===== src/rtl/alu_issue_seq.sv =====
// rtl/alu_issue_seq.sv - ALU issue sequencer: decodes a MIPS instruction, drives a registered ALU, returns result.
// Optional overflow flag output rsp_ovf is built when ALU_SEQ_OVF_EN is defined.
module alu_issue_seq #(
  parameter int unsigned ALU_LATENCY = 1
) (
  input  logic        clk,
  input  logic        reset,
  input  logic        req_valid,
  output logic        req_ready,
  input  logic [5:0]  opcode,
  input  logic [5:0]  funct,
  input  logic [4:0]  shamt,
  input  logic [15:0] imm,
  input  logic [31:0] rs_val,
  input  logic [31:0] rt_val,
  output logic [31:0] alu_in1,
  output logic [31:0] alu_in2,
  output logic [2:0]  alu_op,
  input  logic [31:0] alu_out,
  input  logic        alu_zero,
  output logic        rsp_valid,
  input  logic        rsp_ready,
  output logic [31:0] rsp_data,
  output logic        rsp_zero,
  output logic        rsp_taken,
  output logic        rsp_illegal
`ifdef ALU_SEQ_OVF_EN
  ,
  output logic        rsp_ovf
`endif
);

  typedef enum logic [1:0] {S_IDLE, S_EXEC, S_WAIT, S_RESP} state_t;
  typedef enum logic [2:0] {K_NONE, K_ADD, K_SUB, K_BEQ, K_BNE} kind_t;

  localparam logic [2:0] OP_ADD = 3'd0;
  localparam logic [2:0] OP_SUB = 3'd1;
  localparam logic [2:0] OP_AND = 3'd2;
  localparam logic [2:0] OP_OR  = 3'd3;
  localparam logic [2:0] OP_SLL = 3'd4;
  localparam logic [2:0] OP_SRL = 3'd5;
  localparam logic [2:0] OP_SLT = 3'd6;
  localparam logic [2:0] CNT_INIT = 3'(ALU_LATENCY - 1);

  state_t      state_q;
  kind_t       kind_q;
  logic [2:0]  cnt_q;
  logic        req_ready_q;
  logic [31:0] alu_in1_q;
  logic [31:0] alu_in2_q;
  logic [2:0]  alu_op_q;
  logic        rsp_valid_q;
  logic [31:0] rsp_data_q;
  logic        rsp_zero_q;
  logic        rsp_taken_q;
  logic        rsp_illegal_q;
  logic        rsp_ovf_q;
  logic        ovf_now;

  logic        dec_legal;
  logic [2:0]  dec_op;
  logic [31:0] dec_in1;
  logic [31:0] dec_in2;
  kind_t       dec_kind;
  logic [31:0] imm_sext;
  logic [31:0] imm_zext;

  assign imm_sext = {{16{imm[15]}}, imm};
  assign imm_zext = {16'b0, imm};

  always_comb begin
    dec_legal = 1'b1;
    dec_op    = OP_ADD;
    dec_in1   = rs_val;
    dec_in2   = rt_val;
    dec_kind  = K_NONE;
    case (opcode)
      6'h00: begin
        case (funct)
          6'h20: begin dec_op = OP_ADD; dec_kind = K_ADD; end
          6'h22: begin dec_op = OP_SUB; dec_kind = K_SUB; end
          6'h24: dec_op = OP_AND;
          6'h25: dec_op = OP_OR;
          6'h2A: dec_op = OP_SLT;
          6'h00, 6'h02: begin
            dec_op  = (funct == 6'h00) ? OP_SLL : OP_SRL;
            dec_in1 = rt_val;
            dec_in2 = {27'b0, shamt};
          end
          default: dec_legal = 1'b0;
        endcase
      end
      6'h08, 6'h23, 6'h2B: begin dec_op = OP_ADD; dec_in2 = imm_sext; dec_kind = K_ADD; end
      6'h0A: begin dec_op = OP_SLT; dec_in2 = imm_sext; end
      6'h0C: begin dec_op = OP_AND; dec_in2 = imm_zext; end
      6'h0D: begin dec_op = OP_OR;  dec_in2 = imm_zext; end
      6'h04: begin dec_op = OP_SUB; dec_kind = K_BEQ; end
      6'h05: begin dec_op = OP_SUB; dec_kind = K_BNE; end
      default: dec_legal = 1'b0;
    endcase
  end

  // Signed overflow judged on the held operands against the returned result.
  always_comb begin
    ovf_now = 1'b0;
    if (kind_q == K_ADD)
      ovf_now = (alu_in1_q[31] == alu_in2_q[31]) && (alu_out[31] != alu_in1_q[31]);
    else if (kind_q == K_SUB)
      ovf_now = (alu_in1_q[31] != alu_in2_q[31]) && (alu_out[31] != alu_in1_q[31]);
  end

  always_ff @(posedge clk or posedge reset) begin
    if (reset) begin
      state_q       <= S_IDLE;
      kind_q        <= K_NONE;
      cnt_q         <= 3'd0;
      req_ready_q   <= 1'b0;
      alu_in1_q     <= 32'd0;
      alu_in2_q     <= 32'd0;
      alu_op_q      <= 3'd0;
      rsp_valid_q   <= 1'b0;
      rsp_data_q    <= 32'd0;
      rsp_zero_q    <= 1'b0;
      rsp_taken_q   <= 1'b0;
      rsp_illegal_q <= 1'b0;
      rsp_ovf_q     <= 1'b0;
    end else begin
      case (state_q)
        S_IDLE: begin
          req_ready_q <= 1'b1;
          if (req_valid && req_ready_q) begin
            req_ready_q   <= 1'b0;
            rsp_illegal_q <= 1'b0;
            if (dec_legal) begin
              alu_in1_q <= dec_in1;
              alu_in2_q <= dec_in2;
              alu_op_q  <= dec_op;
              kind_q    <= dec_kind;
              state_q   <= S_EXEC;
            end else begin
              rsp_data_q    <= 32'd0;
              rsp_zero_q    <= 1'b0;
              rsp_taken_q   <= 1'b0;
              rsp_ovf_q     <= 1'b0;
              rsp_illegal_q <= 1'b1;
              rsp_valid_q   <= 1'b1;
              state_q       <= S_RESP;
            end
          end
        end
        S_EXEC: begin
          cnt_q   <= CNT_INIT;
          state_q <= S_WAIT;
        end
        S_WAIT: begin
          if (cnt_q != 3'd0) begin
            cnt_q <= cnt_q - 3'd1;
          end else begin
            rsp_data_q  <= alu_out;
            rsp_zero_q  <= alu_zero;
            rsp_taken_q <= (kind_q == K_BEQ) ? alu_zero :
                           (kind_q == K_BNE) ? ~alu_zero : 1'b0;
            rsp_ovf_q   <= ovf_now;
            rsp_valid_q <= 1'b1;
            state_q     <= S_RESP;
          end
        end
        S_RESP: begin
          if (rsp_ready) begin
            rsp_valid_q <= 1'b0;
            req_ready_q <= 1'b1;
            state_q     <= S_IDLE;
          end
        end
        default: state_q <= S_IDLE;
      endcase
    end
  end

  assign req_ready   = req_ready_q;
  assign alu_in1     = alu_in1_q;
  assign alu_in2     = alu_in2_q;
  assign alu_op      = alu_op_q;
  assign rsp_valid   = rsp_valid_q;
  assign rsp_data    = rsp_data_q;
  assign rsp_zero    = rsp_zero_q;
  assign rsp_taken   = rsp_taken_q;
  assign rsp_illegal = rsp_illegal_q;
`ifdef ALU_SEQ_OVF_EN
  assign rsp_ovf     = rsp_ovf_q;
`else
  logic unused_ovf;
  assign unused_ovf = rsp_ovf_q ^ ovf_now;
`endif

endmodule


===== config.mk =====
export PLATFORM = asap7
export DESIGN_NAME = alu_issue_seq
export DESIGN_NICKNAME = d
export VERILOG_FILES = /design/src/rtl/alu_issue_seq.sv
export SDC_FILE = /design/constraint.sdc
export NUM_CORES = 1
export LEC_CHECK = 0
export ABC_CLOCK_PERIOD_IN_PS = 365
export BUFFER_PORTS_ARGS = -buffer_cell BUFx2_ASAP7_75t_R
export CAP_MARGIN = 30
export CORE_UTILIZATION = 35
export CORNER = BC
export CTS_CLUSTER_DIAMETER = 10
export DETAILED_ROUTE_END_ITERATION = 6
export HOLD_SLACK_MARGIN = 2.0
export PLACE_DENSITY = 0.59
export SLEW_MARGIN = 20
export SYNTH_ARGS = -nofsm -noshare
export SYNTH_HDL_FRONTEND = slang
export SYNTH_SLANG_ARGS = --single-unit

===== constraint.sdc =====
# times in ps, capacitances in fF
create_clock -name clk -period 365 [get_ports clk]
set_clock_uncertainty 20 [all_clocks]
set_input_delay 54.75 -clock clk [delete_from_list [all_inputs] [get_ports clk]]
set_output_delay 54.75 -clock clk [all_outputs]
set_load 10 [all_outputs]

==> results of run 1 <==
synthesized netlist by cell type, types with 5 or more instances:
cell	count	area share, %
INVx1	127	5.6
DFFASRHQNx1	112	43
AO21x1	69	6.1
OA21x2	57	5.9
AO211x2	54	13
AND3x1	45	4.0
AND2x2	42	3.7
BUFx2	27	2.0
NAND2x1	24	2.1
AOI22x1	16	2.4
BUFx3	12	1.1
AO22x1	11	1.5
OR3x1	10	0.89
AO21x2	9	0.93
NOR2x1	8	0.71
BUFx6f	7	1.0
OR4x1	7	0.72
AO221x1	6	0.89
BUFx4f	6	0.71
OA211x2	5	0.59
OR2x2	5	0.44
registers in the layout, summed over array words and instances (netlist names):
signal	count
rsp_data	32
kind_q	3
alu_in1	32
alu_op	3
rsp_valid	1
alu_in2	32
rsp_zero	1
cnt_q	3
state_q	2
rsp_taken	1
rsp_illegal	1
req_ready	1
per-layer routing:
layer	GRT usage, %	vias to the layer above	routed length, um	share of wire, %
M4	2.43	179	209	8.1
M6	0	0	0	0
M7	0	-	0	0
M3	17.2	477	1210	47
M5	3.10	0	171	6.6
M2	19.5	4244	989	38
M1	-	2929	-	-
logic make-up after synthesis:
logic type	count (synthesis)	share of synthesized area (%)
other	1	0.0443
AOI/OAI and AO/OA	239	32.8
and+or+nand+nor	150	13.8
DFF	112	43.0
buffers and inverters	179	10.4
per-stage QoR:
stage          cells  setup WS, ps
2_1_floorplan    792          83.3
3_3_place_gp    1115          72.2
3_5_place_dp    1115          73.4
4_1_cts         1179          81.4
5_1_grt         1181          68.4
6_report        1181          72.3
power by group:
part	leakage (uW)	switching, uW	internal [uW]
Combinational	0.0450	1210	643
Clock	0.00129	180	77.9
Sequential	0.0130	98.2	774
Total	0.0593	1490	1490
final cells by class:
cell class | instances | area [sq um]
fill | 1492 | 148
multi-input combinational | 389 | 46.1
sequential | 112 | 42.5
timing repair buffer | 303 | 22.9
inverter | 127 | 5.57
tie | 112 | 4.90
tap | 122 | 3.56
clock inverter | 7 | 1.39
clock buffer | 9 | 0.919
what timing repair did:
| action | in CTS | in global routing |
|---|---|---|
| hold buffers | 48 | 1 |
| gates resized for setup | 0 | 0 |
| endpoints found under the hold margin | 48 | 21 |
| setup endpoints to repair | 0 | 0 |
worst max-delay path by stage:
stage	startpoint	endpoint	slack, ps
finish	state_q[0]	alu_in1[3]	72
CTS	state_q[0]	alu_in1[3]	81
global route	state_q[0]	alu_in1[3]	68
global placement	opcode[2]	alu_in1[10]	72
floorplan	reset	alu_in1[0]	83
detailed placement	opcode[0]	alu_in1[0]	73
worst max-delay path, delay by kind of cell, from the launching register on:
family                 cells  cell delay [ps]
buffers and inverters      1               31
AO/OA/AOI/OAI              2               41
flip-flops                 1               79
AND/OR/NAND/NOR            2               88
==> results.sh, run 1 <==
export IMPL_outcome="complete, no violations"
export IMPL_gp_congestion=0.534
export IMPL_syn_area_sq_um=98.8
export IMPL_die_area_sq_um=354
export IMPL_timing_fmax_mhz=3420
export IMPL_drcViolationCount=0
export IMPL_hold_end="rsp_data[12]"
export IMPL_fin_util_pct=46.4
export IMPL_slew_headroom_pct=62.4
export IMPL_htreeDepth=3
export IMPL_whs_path_depth=3
export IMPL_yosysUniqueCellTypes=32
export IMPL_async_reset_ff_share_pct=100
export IMPL_p_per_area_nw_per_um2=23400
export IMPL_diodes=0
export IMPL_core_area_sq_um=276
export IMPL_io_pins=238
export IMPL_drv_slew=0
export IMPL_crit_chain="AND4x1 > AND2x2 > BUFx6f > AO211x2 > OA21x2"
export IMPL_dieWidth_um=18.8
export IMPL_crit_type="reg2reg"
export IMPL_maxCapViolCount=0
export IMPL_r2r_start="state_q[0]"
export IMPL_track_usage_pct=8.59
export IMPL_yosys_warnings=1
export IMPL_p_total_uw=2990
export IMPL_r2r_end="alu_in1[3]"
export IMPL_clock_sinks=112
export IMPL_arrival_ps=312
export IMPL_layout_common_cells="BUFx2 (286), INVx1 (126), DFFASRHQNx1 (112), TIEHIx1 (112), AO21x1 (69)"
export IMPL_start_kind="register"
export IMPL_initial_core_util_pct=35.8
export IMPL_cts_tree="done"
export IMPL_min_from="alu_out[12]"
export IMPL_r2r_cells=5
export IMPL_finalNetCount=1188
export IMPL_min_delay_path_class="in2reg"
export IMPL_hold_ws_ps=4.98
export IMPL_initialDrtViolationCount=184
export IMPL_rows=61
export IMPL_viasPerCell=6.63
export IMPL_syn_to_final_growth_pct=29.3
export IMPL_ff2ff_setup_slack_ps=72
export IMPL_synth_ff_type="DFFASRHQNx1"
export IMPL_finalSetupTns_ps=0
export IMPL_wire_per_inst_um=2.18
export IMPL_fin_crit_sh_pct=80.2
export IMPL_post_cts_setup_buffers=0
export IMPL_cp_max_fo=24
export IMPL_worst_skew_pair_late_latency_ps=53
export IMPL_synth_seq_cells=112
export IMPL_postRouteWirelength_um=2580
export IMPL_root_buffer="BUFx4"
export IMPL_rsz0062_at_grt="no"
export IMPL_end_kind="register"
export IMPL_p_leak_uw=0.0593
export IMPL_first_pass_iters=3
export IMPL_final_common_cell="BUFx2"
export IMPL_grt_pass1_wl_um=3790
export IMPL_worstPathRequired_ps=384
export IMPL_max_stage_delay_ps=79
export IMPL_dr_total_vias=7829
export IMPL_grt_pass1_vias=7318
export IMPL_grt_max_degree=113
export IMPL_post_dp_cell_area_sq_um=122
export IMPL_finalHoldViolCount=0
export IMPL_cts_path_max_buffers=2
export IMPL_stdcell_area_sq_um=128
export IMPL_overflow=0
export IMPL_worst_pin_slew_ps=120
export IMPL_yosysSeqAreaShare_pct=43.0
export IMPL_io_buffer_count=237
export IMPL_setup_viol=0
export IMPL_clk_pin_slew_worst_paths_ps=28
export IMPL_cp_slowest_cell="DFFASRHQNx1"
export IMPL_cts_buffers=9
export IMPL_hpwl_um=1870
export IMPL_die_h_um=18.8
export IMPL_final_layout_size_suffix_gt1_share_pct=46.8
export IMPL_vdd_drop_max_uv=5000
export IMPL_avgSynthCellArea_sq_um=0.145
export IMPL_min_period_ps=293
export IMPL_ant_nets=0
export IMPL_synthCells=681
Power figures use the tool's default switching activity.
==> run 2, diff against run 1 <==
--- a/config.mk
+++ b/config.mk
@@ -5,7 +5,8 @@
 export SDC_FILE = /design/constraint.sdc
 export NUM_CORES = 1
 export LEC_CHECK = 0
-export ABC_CLOCK_PERIOD_IN_PS = 365
+export ABC_AREA = 1
+export ABC_CLOCK_PERIOD_IN_PS = 290
 export BUFFER_PORTS_ARGS = -buffer_cell BUFx2_ASAP7_75t_R
 export CAP_MARGIN = 30
 export CORE_UTILIZATION = 35
@@ -13,7 +14,7 @@
 export CTS_CLUSTER_DIAMETER = 10
 export DETAILED_ROUTE_END_ITERATION = 6
 export HOLD_SLACK_MARGIN = 2.0
-export PLACE_DENSITY = 0.59
+export PLACE_DENSITY = 0.58
 export SLEW_MARGIN = 20
 export SYNTH_ARGS = -nofsm -noshare
 export SYNTH_HDL_FRONTEND = slang
==> constraint.sdc (replaced) <==
# times in ps, capacitances in fF
create_clock -name clk -period 290 [get_ports clk]
set_clock_uncertainty 20 [all_clocks]
set_input_delay 43.5 -clock clk [delete_from_list [all_inputs] [get_ports clk]]
set_output_delay 43.5 -clock clk [all_outputs]
set_load 10 [all_outputs]
==> run 2 against run 1 <==
Compared with the run above:
- sequential cell count did not move
- final area rose by 15%
- via count rose by 8.1%
- largest cell class unchanged
- worst setup slack got worse by 63 ps
==> results.sh, run 2 <==
export IMPL_wire_per_inst_um=1.84
export IMPL_rsz0062_at_grt="no"
export IMPL_worstPathRequired_ps=309
export IMPL_hpwl_um=2030
export IMPL_grt_pass1_vias=8321
export IMPL_grt_max_degree=37
export IMPL_end_kind="register"
export IMPL_first_pass_iters=3
export IMPL_worst_skew_pair_late_latency_ps=52
export IMPL_yosys_area_top_type="DFFASRHQNx1"
export IMPL_setup_ws_ps=9.62
export IMPL_final_common_cell="BUFx2"
export IMPL_initialDrtViolationCount=101
export IMPL_synth_ff_type="DFFASRHQNx1"
export IMPL_p_per_area_nw_per_um2=30200
export IMPL_async_reset_ff_share_pct=100
export IMPL_diodes=0
export IMPL_io_pins=238
export IMPL_post_cts_resized_instances=0
export IMPL_grt_pass1_wl_um=4140
export IMPL_finalNetCount=1423
export IMPL_start_kind="register"
export IMPL_initial_core_util_pct=35.7
export IMPL_clock_sinks=112
export IMPL_ant_nets=0
export IMPL_syn_to_final_growth_pct=32.3
export IMPL_synthTopCellsByArea="DFFASRHQNx1 (38%), NOR3x2 (7.9%), AOI21x1 (7.4%), NOR2x1 (7.1%), INVx1 (6.6%)"
export IMPL_yosysUniqueCellTypes=33
export IMPL_drv_slew=0
export IMPL_outcome="complete, no violations"
export IMPL_gp_congestion=0.553
export IMPL_drcViolationCount=0
export IMPL_yosysMostFrequentCell="INVx1"
export IMPL_synthCells=819
export IMPL_vdd_drop_max_uv=7570
export IMPL_maxCapViolCount=0
export IMPL_slew_headroom_pct=58.5
export IMPL_post_place_ws_ps=21.7
export IMPL_netlist_area_leader_share_pct=38.2
export IMPL_min_period_ps=280
export IMPL_worst_pin_slew_ps=133
export IMPL_min_delay_path_class="in2reg"
export IMPL_p_total_uw=4450
export IMPL_dr_total_vias=8461
export IMPL_arrival_ps=299
export IMPL_crit_type="reg2reg"
export IMPL_syn_area_sq_um=111
export IMPL_final_layout_size_suffix_gt1_share_pct=40.0
export IMPL_die_h_um=19.8
export IMPL_die_area_sq_um=393
export IMPL_overflow=0
export IMPL_clk_pin_slew_worst_paths_ps=26
export IMPL_track_usage_pct=8.30
export IMPL_cts_path_max_buffers=2
export IMPL_synthTopCellsByCount="INVx1 (167), DFFASRHQNx1 (112), NOR2x1 (90)"
export IMPL_postRouteWirelength_um=2610
export IMPL_finalSetupTns_ps=0
export IMPL_cp_max_fo=36
export IMPL_synth_seq_cells=112
export IMPL_fin_crit_sh_pct=96.7
export IMPL_dp_cells=1283
export IMPL_timing_fmax_mhz=3570
export IMPL_rows=65
export IMPL_root_buffer="BUFx4"
export IMPL_dieWidth_um=19.8
export IMPL_core_area_sq_um=312
export IMPL_cts_buffers=9
export IMPL_yosys_warnings=1
export IMPL_avgSynthCellArea_sq_um=0.136
export IMPL_hold_ws_ps=4.45
export IMPL_layout_common_cells="BUFx2 (362), INVx1 (166), DFFASRHQNx1 (112), TIEHIx1 (112), NOR2x1 (90)"
export IMPL_cts_tree="done"
export IMPL_setup_viol=0
export IMPL_yosysSeqAreaShare_pct=38.2
export IMPL_viasPerCell=5.94
export IMPL_htreeDepth=3
export IMPL_io_buffer_count=237
export IMPL_stdcell_count=1424
export IMPL_finalHoldViolCount=0
export IMPL_fill_cells=1685
export IMPL_p_leak_uw=0.0754
## run 2: logic make-up (layout without fill, tap and decap cells)
kind of cell | after synthesis | in the layout | share of synthesized area (%)
buffers and inverters | 220 | 584 | 11.6
and+or+nand+nor | 286 | 286 | 30.5
other | 1 | 112 | 0.0393
AOI/OAI and AO/OA | 200 | 200 | 19.7
DFF | 112 | 112 | 38.2
## run 2: metal layers
layer,wire [um],global-route usage (%),vias to the layer above
M1,-,-,3334
M2,993,18.2,4566
M3,1210,16.0,428
M4,286,3.84,131
M5,130,2.74,2
M6,0,0,0
M7,0,0,-
## run 2: report_power, final
group          total (uW)  switching, uW  internal [uW]
registers            1170            150           1020
clock network         330            214            115
logic                2950           2040            906
## run 2: repair_timing
action / 4_1_cts / 5_1_grt
hold buffers: 125 / 0
setup buffers: 0 / 0
hold endpoints to repair: 127 / 0
## run 2: cell type report
type / instances / area [sq um] / share of cell area [%]
Clock buffer: 10 / 1.15 / 0.782
Clock inverter: 6 / 0.816 / 0.555
Tap cell: 130 / 3.79 / 2.57
Inverter: 171 / 7.67 / 5.21
Timing Repair Buffer: 397 / 30.6 / 20.8
Tie cell: 112 / 4.90 / 3.33
Sequential cell: 112 / 42.5 / 28.8
Multi-Input combinational cell: 486 / 55.9 / 38.0
## run 2: worst paths after layout
| path | start | slack (ps) | endpoint | cells past startpoint |
|---|---|---|---|---|
| worst max-delay path | state_q[0] | 10 | rsp_data[30] | 9 |
| max in group asynchronous | reset | 168 | alu_in1[8] | 5 |
| min in group asynchronous | reset | 8 | rsp_data[6] | 4 |
| worst min register to register | alu_in1[25] | 19 | alu_in1[25] | 1 |
| worst min-delay path | rs_val[11] | 4 | alu_in1[11] | 5 |
| worst max register to register | state_q[0] | 10 | rsp_data[30] | 9 |
## run 2: critical path, stage by stage, from the launching register on
cell and delay, ps:
DFFASRHQNx1 63, INVx5 15, NOR2x2 10, OA21x2 21, INVx3 9, NAND2x2 9
NOR2x2 12, BUFx3 50, AOI21x1 25, NOR2x2 10
## run 2: per-stage QoR
step	area, sq um	utilization (%)
after floorplan	116	-
after global placement	136	43.7
after detailed placement	136	43.7
after CTS	147	47.2
after global routing	147	47.2
final	147	47.2
